`config.mk`:
```
export PLATFORM = ihp-sg13g2
export DESIGN_NAME = level_classifier
export DESIGN_NICKNAME = d
export VERILOG_FILES = /design/src/rtl/level_cls_pkg.sv /design/src/rtl/lvl_debounce.sv /design/src/rtl/level_classifier.sv
export SDC_FILE = /design/constraint.sdc
export NUM_CORES = 1
export LEC_CHECK = 0
export BUFFER_PORTS_ARGS = -buffer_cell sg13g2_buf_2
export CORE_UTILIZATION = 47
export DETAILED_ROUTE_END_ITERATION = 12
export GPL_TIMING_DRIVEN = 1
export PLACE_DENSITY = 0.78
export SYNTH_ARGS = -nofsm -noshare
export SYNTH_HDL_FRONTEND = slang
export SYNTH_HIERARCHICAL = 1
export SYNTH_SLANG_ARGS = --single-unit
```
`constraint.sdc`:
```
create_clock -name clk -period 1.8 [get_ports clk]
set_clock_uncertainty 0.2 [all_clocks]
set_input_delay 0.36 -clock clk [delete_from_list [all_inputs] [get_ports clk]]
set_output_delay 0.36 -clock clk [all_outputs]
set_load 0.02 [all_outputs]
```
`src/rtl/level_cls_pkg.sv`:
```
// Shared zone and framing-state encodings for the level classifier front end.
package level_cls_pkg;

  typedef enum logic [1:0] {
    Z_LOW  = 2'd0,
    Z_MID  = 2'd1,
    Z_HIGH = 2'd2
  } zone_t;

  typedef enum logic [1:0] {
    S_IDLE   = 2'd0,
    S_ACTIVE = 2'd1,
    S_END    = 2'd2
  } state_t;

  // Returns {high, mid, low} so the level flags stay one-hot by construction.
  function automatic logic [2:0] zone_onehot(zone_t z);
    case (z)
      Z_MID:   zone_onehot = 3'b010;
      Z_HIGH:  zone_onehot = 3'b100;
      default: zone_onehot = 3'b001;
    endcase
  endfunction

endpackage

```
`src/rtl/lvl_debounce.sv`:
```
// Commits a new zone only after STABLE_CNT valid samples agree on it;
// non-valid cycles freeze the candidate and its count.
module lvl_debounce
  import level_cls_pkg::*;
#(
  parameter int STABLE_CNT = 3
) (
  input  logic  clk,
  input  logic  rst,
  input  logic  vld,
  input  zone_t raw,
  output zone_t zone,
  output zone_t zone_nxt,
  output logic  commit
);

  localparam int CW = $clog2(STABLE_CNT + 1);

  zone_t         cand, cand_nxt;
  logic [CW-1:0] cnt, cnt_nxt, hits;

  always_comb begin
    zone_nxt = zone;
    cand_nxt = cand;
    cnt_nxt  = cnt;
    commit   = 1'b0;
    hits     = '0;
    if (vld) begin
      if (raw == zone) begin
        cnt_nxt = '0;
      end else begin
        // a sample that disagrees with the candidate restarts the run at one
        hits     = (raw == cand) ? cnt + 1'b1 : CW'(1);
        cand_nxt = raw;
        if (hits >= CW'(STABLE_CNT)) begin
          commit   = 1'b1;
          zone_nxt = raw;
          cnt_nxt  = '0;
        end else begin
          cnt_nxt = hits;
        end
      end
    end
  end

  always_ff @(posedge clk) begin
    if (rst) begin
      zone <= Z_LOW;
      cand <= Z_LOW;
      cnt  <= '0;
    end else begin
      zone <= zone_nxt;
      cand <= cand_nxt;
      cnt  <= cnt_nxt;
    end
  end

endmodule

```
`src/rtl/level_classifier.sv`:
```
// Sample-stream front end: hysteresis level classification plus enable/timeout framing.
// Optional build macro LEVEL_CLASSIFIER_STATS_EN adds the zone_changes frame counter.
module level_classifier
  import level_cls_pkg::*;
#(
  parameter int DW           = 8,
  parameter int TH_LOW       = 64,
  parameter int TH_HIGH      = 192,
  parameter int HYST         = 8,
  parameter int STABLE_CNT   = 3,
  parameter int IDLE_TIMEOUT = 16
) (
  input  logic          clk,
  input  logic          rst,
  input  logic          en,
  input  logic          sample_vld,
  input  logic [DW-1:0] sample,
  output logic          start,
  output logic          sfarsit,
  output logic          jos,
  output logic          mijloc,
  output logic          sus,
`ifdef LEVEL_CLASSIFIER_STATS_EN
  output logic [7:0]    zone_changes,
`endif
  output logic          busy
);

  localparam int TW = $clog2(IDLE_TIMEOUT + 1);

  // One extra bit keeps threshold +/- hysteresis from wrapping.
  localparam logic [DW:0] LOW_UP  = (DW+1)'(TH_LOW + HYST);
  localparam logic [DW:0] LOW_DN  = (DW+1)'(TH_LOW - HYST);
  localparam logic [DW:0] HIGH_UP = (DW+1)'(TH_HIGH + HYST);
  localparam logic [DW:0] HIGH_DN = (DW+1)'(TH_HIGH - HYST);

  logic [DW:0]   sx;
  zone_t         raw, cur, cur_nxt;
  logic          commit;
  state_t        state, state_nxt;
  logic [TW-1:0] to_cnt, to_nxt;
  logic          start_nxt, sfarsit_nxt;

  assign sx = {1'b0, sample};

  always_comb begin
    raw = cur;
    case (cur)
      Z_LOW: begin
        if (sx > HIGH_UP)      raw = Z_HIGH;
        else if (sx >= LOW_UP) raw = Z_MID;
        else                   raw = Z_LOW;
      end
      Z_MID: begin
        if (sx < LOW_DN)       raw = Z_LOW;
        else if (sx > HIGH_UP) raw = Z_HIGH;
        else                   raw = Z_MID;
      end
      Z_HIGH: begin
        if (sx < LOW_DN)        raw = Z_LOW;
        else if (sx <= HIGH_DN) raw = Z_MID;
        else                    raw = Z_HIGH;
      end
      default: raw = Z_LOW;
    endcase
  end

  lvl_debounce #(.STABLE_CNT(STABLE_CNT)) u_debounce (
    .clk      (clk),
    .rst      (rst),
    .vld      (sample_vld),
    .raw      (raw),
    .zone     (cur),
    .zone_nxt (cur_nxt),
    .commit   (commit)
  );

  // Disable or timeout closes the frame even when a sample arrives the same cycle.
  always_comb begin
    state_nxt   = state;
    to_nxt      = to_cnt;
    start_nxt   = 1'b0;
    sfarsit_nxt = 1'b0;
    case (state)
      S_IDLE: begin
        to_nxt = '0;
        if (en && sample_vld) begin
          state_nxt = S_ACTIVE;
          start_nxt = 1'b1;
        end
      end
      S_ACTIVE: begin
        if (sample_vld)                         to_nxt = '0;
        else if (to_cnt != TW'(IDLE_TIMEOUT))   to_nxt = to_cnt + 1'b1;
        if (!en || to_nxt == TW'(IDLE_TIMEOUT)) begin
          state_nxt   = S_END;
          sfarsit_nxt = 1'b1;
          to_nxt      = '0;
        end
      end
      default: begin
        state_nxt = S_IDLE;
        to_nxt    = '0;
      end
    endcase
  end

  always_ff @(posedge clk) begin
    if (rst) begin
      state             <= S_IDLE;
      to_cnt            <= '0;
      start             <= 1'b0;
      sfarsit           <= 1'b0;
      busy              <= 1'b0;
      {sus, mijloc, jos} <= 3'b001;
    end else begin
      state             <= state_nxt;
      to_cnt            <= to_nxt;
      start             <= start_nxt;
      sfarsit           <= sfarsit_nxt;
      busy              <= (state_nxt == S_ACTIVE);
      {sus, mijloc, jos} <= zone_onehot(cur_nxt);
    end
  end

`ifdef LEVEL_CLASSIFIER_STATS_EN
  always_ff @(posedge clk) begin
    if (rst || start_nxt)
      zone_changes <= '0;
    else if (state == S_ACTIVE && commit && zone_changes != 8'hFF)
      zone_changes <= zone_changes + 8'd1;
  end
`endif

endmodule

```
== Word level (Yosys, flattened, before mapping) ==
Cells that the tools add are included.

* Register bits: 19
* Latch bits: 0
* RAM bits: 0
* ROM bits: 0
* Input bits: 12
* Word-level logic and storage cells: 62
* Memories kept: 0

* Add/sub/neg operators: 2
* Multiply operators: 0
* Divide/modulo/power cells: 0
* $lt $le $gt $ge: 5
* Equal/unequal tests: 10
* Shift-type cells: 0
* Muxes and demuxes: 22
* Bitwise gates (word level): 3
* Reductions and logical operators: 9

{| class="wikitable"
|+ Operator list
! cell !! number
|-
| 2-to-1 mux 2 bit || 13
|-
| 2-to-1 mux 5 bit || 3
|-
| == test 2 x 1 -> 1 bit (second input constant) || 4
|-
| greater-or-equal comparator 8 x 7 -> 1 bit (second input constant) || 1
|-
| > comparator 8 bit (second input constant) || 1
|-
| <= comparator 8 bit (second input constant) || 1
|-
| < comparator 8 x 6 -> 1 bit (second input constant) || 1
|-
| case mux 2 bit (3 select lines) || 1
|-
| case mux 3 bit (2 select lines) || 1
|-
| adder 5 x 1 -> 5 bit (second input constant) || 1
|-
| == test 5 bit (second input constant) || 1
|-
| != test 5 bit (second input constant) || 1
|-
| == test 2 bit || 2
|-
| == test 2 bit (second input constant) || 2
|-
| logical NOT 2 bit || 2
|-
| case mux 2 bit (2 select lines) || 1
|-
| OR reduction 2 bit || 2
|-
| 2-to-1 mux 1 bit || 3
|-
| NOT 1 bit || 3
|-
| OR reduction 3 bit || 1
|-
| adder 2 x 1 -> 2 bit (second input constant) || 1
|-
| greater-or-equal comparator 2 bit (second input constant) || 1
|-
| AND reduction 2 bit || 1
|-
| logical AND 1 bit || 1
|-
| 2 further kinds || 2
|}

== Logic depth before layout (Yosys ltp) ==
Gate-level depths: netlist of the first run.

* Word-level depth: 12
* Depth in mapped cells: 10
* Gate-level depth less buffers: 10

== Modules after synthesis ==
Netlist of the first run, hierarchy kept.

{| class="wikitable"
|+ By module, submodules not included
! module !! instances !! cells each !! area each (sq um)
|-
| level_classifier || 1 || 72 || 1159.4
|-
| lvl_debounce || 1 || 37 || 676.8
|}

== Least setup slack after synthesis of the first run ==
OpenSTA, ideal clock, no wires.

* Path type: input -> register
* Start: input sample[7]
* End: register jos
* Library setup time: 0.122 ns
* Data arrival time: 1.610 ns
* Setup slack: -0.132 ns
* Cell stages on the path: 9
* Path buffers: 0
* Path through: nor2b_1 > a21o_1 > a21oi_1 > o21ai_1 > xor2_1 > nor4_2 > mux2_1 > nor3_1 > nor2_1

* Longest elaborated chain between the ends: 12
* Elaborated cells between the ends (all ways): 21
* Classes of those cells: order compare (5); eq/ne (4); mux (12)

{| class="wikitable"
|+ RTL lines
! what !! line !! RTL
|-
| start, declared || level_classifier.sv:17 || <nowiki>input logic [DW-1:0] sample,</nowiki>
|-
| <= comparator 8 bit, or another cell as far along || level_classifier.sv:61 || <nowiki>else if (sx <= HIGH_DN) raw = Z_MID;</nowiki>
|-
| 2-to-1 mux 2 bit, or another cell as far along || level_classifier.sv:61 ||
|-
| 2-to-1 mux 2 bit (on tied branches) || level_classifier.sv:60, level_classifier.sv:50, level_classifier.sv:55 ||
|-
| case mux 2 bit (3 select lines) (*) || level_classifier.sv:48 || <nowiki>case (cur)</nowiki>
|-
| net raw[0] || level_classifier.sv:38 || <nowiki>zone_t raw, cur, cur_nxt;</nowiki>
|-
| == test 2 bit || lvl_debounce.sv:33 || <nowiki>hits = (raw == cand) ? cnt + 1'b1 : CW'(1);</nowiki>
|-
| 2-to-1 mux 2 bit || lvl_debounce.sv:33 ||
|-
| greater-or-equal comparator 2 bit || lvl_debounce.sv:35 || <nowiki>if (hits >= CW'(STABLE_CNT)) begin</nowiki>
|-
| 2-to-1 mux 2 bit || lvl_debounce.sv:35 ||
|-
| 2-to-1 mux 2 bit (*) || lvl_debounce.sv:29 || <nowiki>if (raw == zone) begin</nowiki>
|-
| 2-to-1 mux 2 bit (*) || lvl_debounce.sv:28 || <nowiki>if (vld) begin</nowiki>
|-
| net cur_nxt[1] || level_classifier.sv:38 ||
|-
| == test 2 bit / == test 2 x 1 -> 1 bit (equally long branches) || level_cls_pkg.sv:18 || <nowiki>case (z)</nowiki>
|-
| case mux 3 bit (2 select lines) (*) || level_cls_pkg.sv:18 ||
|-
| end signal, assigned || level_classifier.sv:122 || <nowiki>{sus, mijloc, jos} <= zone_onehot(cur_nxt);</nowiki>
|-
| end, declared || level_classifier.sv:20 || <nowiki>output logic jos,</nowiki>
|}

The timed path passes the listed nets; every way through them passes the cells marked *.
A chain may end at the register's enable or synchronous reset.

== Worst setup path in the final report of the first run ==
* Start: input sample[4]
* End: register jos

* Longest elaborated chain between the ends: 12
* Elaborated cells between the ends (all ways): 21
* Classes of those cells: order compare (5); eq/ne (4); mux (12)

{| class="wikitable"
|+ RTL lines
! what !! line
|-
| <= comparator 8 bit / > comparator 8 bit (equally long branches) || level_classifier.sv:61, level_classifier.sv:50, level_classifier.sv:56
|-
| 2-to-1 mux 2 bit (on tied branches) || level_classifier.sv:61, level_classifier.sv:56
|-
| 2-to-1 mux 2 bit (on tied branches) || level_classifier.sv:60, level_classifier.sv:55
|-
| case mux 2 bit (3 select lines) (*) || level_classifier.sv:48
|-
| net raw[1] || level_classifier.sv:38
|-
| == test 2 bit || lvl_debounce.sv:33
|-
| 2-to-1 mux 2 bit || lvl_debounce.sv:33
|-
| greater-or-equal comparator 2 bit || lvl_debounce.sv:35
|-
| 2-to-1 mux 2 bit || lvl_debounce.sv:35
|-
| 2-to-1 mux 2 bit (*) || lvl_debounce.sv:29
|-
| 2-to-1 mux 2 bit (*) || lvl_debounce.sv:28
|-
| net cur_nxt[1] || level_classifier.sv:38
|-
| == test 2 bit / == test 2 x 1 -> 1 bit (equally long branches) || level_cls_pkg.sv:18
|-
| case mux 3 bit (2 select lines) (*) || level_cls_pkg.sv:18
|}

Marks and branches as above.

==> impl_metrics.tcl, run 1 <==
set metrics [dict create \
    grt_max_degree 8 \
    io_buffer_count 17 \
    status "complete, no violations" \
    final_nets 173 \
    drc 0 \
    max-clock-path-buffers 2 \
    cts_buffers 5 \
    vias_per_cell 5.33 \
    multi_input_area_um2 905 \
    cpMostUsedCell "a21o_1" \
    cts_root_buf "buf_2" \
    vdd_ir_drop_max_mv 3.43 \
    cap_violations 0 \
    hold_path.class "flip-flop to flip-flop" \
    clk_latency_ns 0.18 \
    seqCellArea_um2 882 \
    dp_hpwl_um 2380 \
    fin_util 0.607 \
    startpoint_type "input port" \
    tap_cells 0 \
    path_buf_inv 2 \
    drv_slew 0 \
    postCtsHoldBufs 0 \
    holdCritStartpoint "busy" \
    netlist_area_mm2 0.00182 \
    setup_viol 0 \
    whs_endpoint "start" \
    final_cell_mix "23 x buf_2, 18 x dfrbpq_1, 18 x tiehi" \
    final.setup.worst_slack_ns 0.0773 \
    powerDensity_mw_per_mm2 338 \
    drtIter0Drc 60 \
    reg2reg_depth 9 \
    grt_pass1_vias 870 \
    arrival_ns 1.58 \
    htreeDepth 2 \
    dr.pass1.iters 4 \
    dp_cells 153 \
    critPathMaxStageDelay_ns 0.23 \
    hold_viol 0 \
    mostFrequentLayoutCell "buf_2" \
    drive_above_1_share 0.211 \
    die_h_um 97.2 \
    track_usage 0.0487 \
    worstMarginPinSlew_ns 0.221 \
    cts_tree "done" \
    finalCritPeriodShare 0.957 \
    r2r_setup_slack_ns 0.18 \
    yosys_warnings 4 \
    ant_nets 0 \
    reg2reg_to "jos" \
    nFillCells 202 \
    reg2reg_from "u_debounce/zone[1]" \
    overflow 0 \
    netlist_instances 107 \
    dieWidth_um 97.2 \
    die_area_mm2 0.00945 \
    cts.sinks 18 \
    dp_slack_ns -0.103 \
    crit_chain "buf_2 > nand3_1 > a21o_1 > a21oi_2 > a21o_1 > xor2_1 > nor4_2 > mux2_1 > inv_2 > nor3_2 > nor2_1" \
    cp_top_family "simple AND/OR/NAND/NOR gates" \
    grt_setup_unrepaired "true" \
    initial_core_util 0.486 \
    cpMaxStageDelayCell "mux2_1" \
    endpoint_kind "flip-flop" \
    wl_per_cell_um 18.6 \
    fp-row-count 16 \
    hold_depth 1 \
    synthToLayoutAreaGrowth_pct 24.9 \
    p_leak_nw 101 \
    synth.avg_cell_area_um2 17.0 \
    clock.fmax_mhz 580 \
    min_period_ns 1.72 \
    totalPowerFinal_w 0.000769 \
    critPathMaxFanout 3 \
    path_class "input port to flip-flop" \
    routed_wl_um 3000 \
    num_vias 858 \
    grt_first_pass_wirelength_um 4980 \
    ios 18 \
    drv_fanout 0 \
    slew_headroom 0.912 \
    antenna_cells 0 \
    path_clk_slew_ns 0.05 \
    required_ns 1.65 \
    antenna_found_initial 0 \
    gp_congestion 0.439 \
    coreArea_mm2 0.00374 \
    fin_cells 161 \
]
power breakdown:
| group | switching (W) | internal (W) | total, W |
|---|---|---|---|
| Combinational | 0.0000404 | 0.0000354 | 0.0000758 |
| Sequential | 0.00000438 | 0.000545 | 0.000549 |
| Clock | 0.0000852 | 0.0000586 | 0.000144 |
worst max-delay path by stage:
| stage | to | start | cells past startpoint |
|---|---|---|---|
| 2_1_floorplan | jos | sample[3] | 10 |
| 3_3_place_gp | jos | sample[5] | 11 |
| 3_5_place_dp | jos | sample[5] | 11 |
| 4_1_cts | jos | sample[5] | 11 |
| 5_1_grt | jos | sample[4] | 11 |
| 6_report | jos | sample[4] | 11 |
final cells by class:
cell class	count	share of cell area
Tie cell	18	0.0575
Multi-Input combinational cell	80	0.398
Inverter	7	0.0184
Sequential cell	18	0.388
Clock inverter	2	0.00479
Timing Repair Buffer	31	0.113
Clock buffer	5	0.0200
per-stage QoR:
step	hold WS [ns]	setup TNS, ns	instance area, um2
2_1_floorplan	0.102	-0.0358	1960
3_3_place_gp	0.106	-0.0572	2210
3_5_place_dp	0.104	-0.323	2210
4_1_cts	0.119	0	2260
5_1_grt	0.122	-0.0204	2270
6_report	0.118	0	2270
metal layers:
layer | wire [um] | global-route usage | vias up
Metal2 | 1720 | 0.130 | 373
Metal4 | 69 | 0 | 0
Metal1 | - | - | 467
Metal5 | 0 | 0 | -
Metal3 | 1210 | 0.0726 | 18
flip-flops by register name, summed over array words and instances, names as in the netlist:
signal / count
sfarsit: 1
to_cnt: 5
start: 1
jos: 1
u_debounce/zone: 2
busy: 1
mijloc: 1
u_debounce/cnt: 2
u_debounce/cand: 2
state: 1
sus: 1
repair_timing:
item                                    CTS  global route
setup buffers                             0             1
endpoints found under the setup margin    0             2
hold endpoints to repair                  0             0
resized for setup                         0             2
(Power assumes the default switching activity.)
==> run 2: changes to the inputs <==
- GPL_TIMING_DRIVEN: 1 -> 0
- PLACE_DENSITY: 0.78 -> 0.76
- SLEW_MARGIN: default -> 30
- clock period: 1.8 -> 2 ns (I/O delays scaled with it)
==> impl_metrics.tcl, run 2 (synthesis results as in run 1) <==
set metrics [dict create \
    drv_slew 0 \
    dr.pass1.iters 4 \
    drv_fanout 0 \
    whs_endpoint "start" \
    routed_wl_um 2880 \
    holdCritStartpoint "busy" \
    grt_max_degree 9 \
    path_clk_slew_ns 0.05 \
    cts_root_buf "buf_2" \
    vias_per_cell 5.22 \
    swShare 0.168 \
    endpoint_kind "flip-flop" \
    p_leak_nw 105 \
    mostFrequentLayoutCell "buf_2" \
    p_sw_w 0.000116 \
    fp-row-count 16 \
    clk_latency_ns 0.19 \
    cts_buffers 5 \
    hold_depth 1 \
    pwr-share-seq 0.718 \
    internal_power_w 0.000574 \
    path_class "input port to flip-flop" \
    cts.sinks 18 \
    reg2reg_to "jos" \
    die_h_um 97.2 \
    slew_headroom 0.896 \
    wl_per_cell_um 18.3 \
    initial_core_util 0.486 \
    overflow 0 \
    ant_nets 0 \
    antenna_cells 0 \
    arrival_ns 1.79 \
    gp_congestion 0.439 \
    min_period_ns 1.92 \
    reg2reg_from "u_debounce/zone[0]" \
    worstMarginPinSlew_ns 0.260 \
    dp_hpwl_um 2190 \
    drc 0 \
    powerDensity_mw_per_mm2 309 \
    hold_viol 0 \
    htreeDepth 2 \
    fin_util 0.596 \
    antenna_found_initial 0 \
    clock.fmax_mhz 520 \
    required_ns 1.87 \
    reg2reg_depth 11 \
    startpoint_type "input port" \
    drive_above_1_share 0.196 \
    critPathMaxFanout 4 \
    cap_violations 0 \
    hold_path.class "flip-flop to flip-flop" \
    track_usage 0.0478 \
    dieWidth_um 97.2 \
    finalCritPeriodShare 0.962 \
    status "complete, no violations" \
    vdd_ir_drop_max_mv 1.84 \
    r2r_setup_slack_ns 0.26 \
    tap_cells 0 \
    regMostFlops "to_cnt" \
    largest_register_ff_count 5 \
    grt_pass1_vias 854 \
    final_cell_mix "24 x buf_2, 18 x dfrbpq_1, 18 x tiehi" \
    grt_first_pass_wirelength_um 4770 \
    final_nets 170 \
    io_buffer_count 17 \
    drtIter0Drc 122 \
    setup_viol 0 \
    totalPowerFinal_w 0.000689 \
    p_comb_frac 0.094 \
    die_area_mm2 0.00945 \
    cts_tree "done" \
    p_clk_frac 0.189 \
    synthToLayoutAreaGrowth_pct 22.6 \
    ios 18 \
    postCtsHoldBufs 0 \
    max-clock-path-buffers 2 \
    num_vias 824 \
    coreArea_mm2 0.00374 \
]
-- run 2: layout make-up --
type                       count  area [um2]
fill                         199        1510
multi-input combinational     80         887
sequential                    18         882
timing repair buffer          28         238
tie                           18         131
clock buffer                   5        45.4
inverter                       7        38.1
clock inverter                 2        10.9
-- run 2: worst max path at each step --
| stage | startpoint | endpoint | slack, ns | cells after the start |
|---|---|---|---|---|
| 2_1_floorplan | sample[7] | jos | 0.05 | 9 |
| 3_3_place_gp | sample[7] | jos | -0.22 | 10 |
| 3_5_place_dp | sample[7] | jos | -0.26 | 10 |
| 4_1_cts | sample[7] | jos | 0.04 | 11 |
| 5_1_grt | sample[3] | jos | -0.02 | 12 |
| 6_report | sample[3] | jos | 0.08 | 12 |
-- run 2: what timing repair did --
action | in CTS | in global routing
cloned | 0 | 0
setup buffers | 3 | 6
endpoints found under the setup margin | 3 | 3
resized for setup | 0 | 1
pin swaps | 1 | 5
-- run 2: power groups by stage --
stage	sequential [W]	combinational, W	clock, W
floorplan	0.000503	0.0000351	0
detailed placement	0.000502	0.0000567	0
finish	0.000495	0.0000646	0.000130
CTS	0.000494	0.0000571	0.000135
global placement	0.000502	0.0000536	0
global route	0.000494	0.0000713	0.000155
-- run 2: critical path, cell delays in order --
cell and delay [ns]:
buf_2 0.07, nand3_1 0.14, a21o_1 0.14, a21oi_1 0.12, o21ai_1 0.09, buf_2 0.10
xor2_1 0.11, nor4_2 0.13, buf_2 0.13, mux2_1 0.17, nor3_1 0.14, nor2_1 0.07
-- run 2: through the flow --
stage,TNS (ns),area [um2],hold slack [ns],cells,setup WS (ns)
finish,0,2230,0.121,158,0.0759
global route,-0.0153,2230,0.131,158,-0.0153
CTS,0,2180,0.130,152,0.0428
detailed placement,-0.815,2100,0.114,142,-0.265
global placement,-0.582,2090,0.105,140,-0.218
floorplan,0,1940,0.102,123,0.0460
-- run 2: metal layers --
| metal | routed length (um) | track usage | vias to the layer above |
|---|---|---|---|
| Metal1 | - | - | 463 |
| Metal2 | 1680 | 0.130 | 343 |
| Metal3 | 1120 | 0.0695 | 18 |
| Metal4 | 78 | 0 | 0 |
| Metal5 | 0 | 0 | - |
==> run 3: changes to the inputs <==
- CORE_UTILIZATION: 47 -> 44
- PLACE_DENSITY: 0.76 -> 0.72
==> impl_metrics.tcl, run 3 (synthesis results as in run 1) <==
set metrics [dict create \
    status "complete, no violations" \
    startpoint_type "input port" \
    required_ns 1.88 \
    final_cell_area_mm2 0.00226 \
    grt_first_pass_wirelength_um 5070 \
    die_h_um 99.3 \
    htreeDepth 2 \
    final_cell_mix "22 x buf_2, 18 x dfrbpq_1, 18 x tiehi" \
    drv_slew 0 \
    endpoint_kind "flip-flop" \
    powerDensity_mw_per_mm2 309 \
    cts_tree "done" \
    hold_slack_ns 0.141 \
    cts_root_buf "buf_2" \
    setup_viol 0 \
    drive_above_1_share 0.208 \
    coreArea_mm2 0.00386 \
    grt_max_degree 9 \
    path_buf_inv 1 \
    antenna_found_initial 0 \
    overflow 0 \
    routed_wl_um 3480 \
    track_usage 0.0494 \
    ios 18 \
    path_class "input port to flip-flop" \
    cap_violations 0 \
    worstMarginPinSlew_ns 0.274 \
    routed.top_layer "Metal4" \
    wl_per_cell_um 21.9 \
    ant_nets 0 \
    postCtsHoldBufs 0 \
    dr.pass1.iters 4 \
    synthToLayoutAreaGrowth_pct 23.9 \
    final_nets 171 \
    placed_cell_area_mm2 0.00210 \
    dp_hpwl_um 2350 \
    hold_viol 0 \
    drv_fanout 0 \
    clk_latency_ns 0.19 \
    die_area_mm2 0.00986 \
    arrival_ns 1.80 \
    gp_congestion 0.439 \
    dr_wl_metal4_um 278 \
    final.setup.worst_slack_ns 0.0786 \
    critPathMaxStageDelay_ns 0.25 \
    cp_top_family "simple AND/OR/NAND/NOR gates" \
    dp_cells 142 \
    cts.sinks 18 \
    wl_metal2_um 1940 \
    initial_core_util 0.471 \
    tap_cells 0 \
    fin_cells 159 \
    slew_headroom 0.891 \
    dp_slack_ns -0.286 \
    antenna_cells 0 \
    drc 0 \
    min_period_ns 1.92 \
    fp-row-count 16 \
    mostFrequentLayoutCell "buf_2" \
    regMostFlops "to_cnt" \
    p_leak_nw 106 \
    io_buffer_count 17 \
    path_clk_slew_ns 0.06 \
    fin_util 0.584 \
    largest_register_ff_count 5 \
    vdd_ir_drop_max_mv 1.97 \
    grt_pass1_vias 839 \
    vias_per_cell 5.45 \
    max-clock-path-buffers 2 \
    hold_path.class "flip-flop to flip-flop" \
    clock.fmax_mhz 520 \
    critPathMaxFanout 4 \
    cpMaxStageDelayCell "mux2_1" \
    cts_buffers 5 \
    crit_chain "buf_2 > nand3_1 > a21o_1 > a21oi_1 > a21o_2 > xor2_1 > nor4_2 > mux2_1 > nor3_2 > nor2_1" \
    drtIter0Drc 50 \
    dieWidth_um 99.3 \
    finalCritPeriodShare 0.961 \
    num_vias 866 \
    dr_wl_metal3_um 1260 \
]
## run 3: changes by cell type in the layout (fill, tap and decap cells not counted), sizes merged
cell,before,now
buf,33,34
## run 3: final timing paths
check / start / to / slack [ns] / depth (start not counted)
worst max register to register: u_debounce/zone[1] / jos / 0.29 / 8
worst min-delay path: busy / start / 0.14 / 1
worst max-delay path: sample[3] / jos / 0.08 / 10
worst min register to register: busy / start / 0.14 / 1
## run 3: through the flow
step | power [W] | TNS [ns]
floorplan | 0.000538 | 0
global placement | 0.000556 | -0.617
detailed placement | 0.000560 | -0.868
CTS | 0.000692 | 0
global route | 0.000726 | -0.107
finish | 0.000697 | 0
## run 3: layer usage
layer,vias to the layer above,GRT usage
Metal4,0,0.00102
Metal1,464,-
Metal2,363,0.133
Metal5,-,0
Metal3,39,0.0717
## run 3: cell type report
type | count | area, um2
inverters | 7 | 39.9
clock inverters | 2 | 10.9
repair buffers | 29 | 241
multi-input cells | 80 | 905
clock buffers | 5 | 45.4
flip-flops and latches | 18 | 882
tie cells | 18 | 131
fillers | 230 | 1610
## run 3: what timing repair did
item,CTS,global route
gates resized for setup,0,5
setup buffers,1,9
setup endpoints to repair,3,5
pin swaps,1,7
## run 3: worst register-to-register path, stage delays in order (launching register included)
cell	delay, ns
dfrbpq_1	0.24
nor2b_1	0.14
nand2_1	0.08
o21ai_1	0.17
xor2_1	0.15
nor4_2	0.20
mux2_1	0.25
nor3_2	0.11
nor2_1	0.06
## run 3: power breakdown
part           total (W)  switching (W)  internal (W)
Sequential      0.000494     0.00000387      0.000490
Combinational  0.0000691      0.0000383     0.0000308
Clock           0.000134      0.0000810     0.0000527
Total           0.000697       0.000123      0.000574
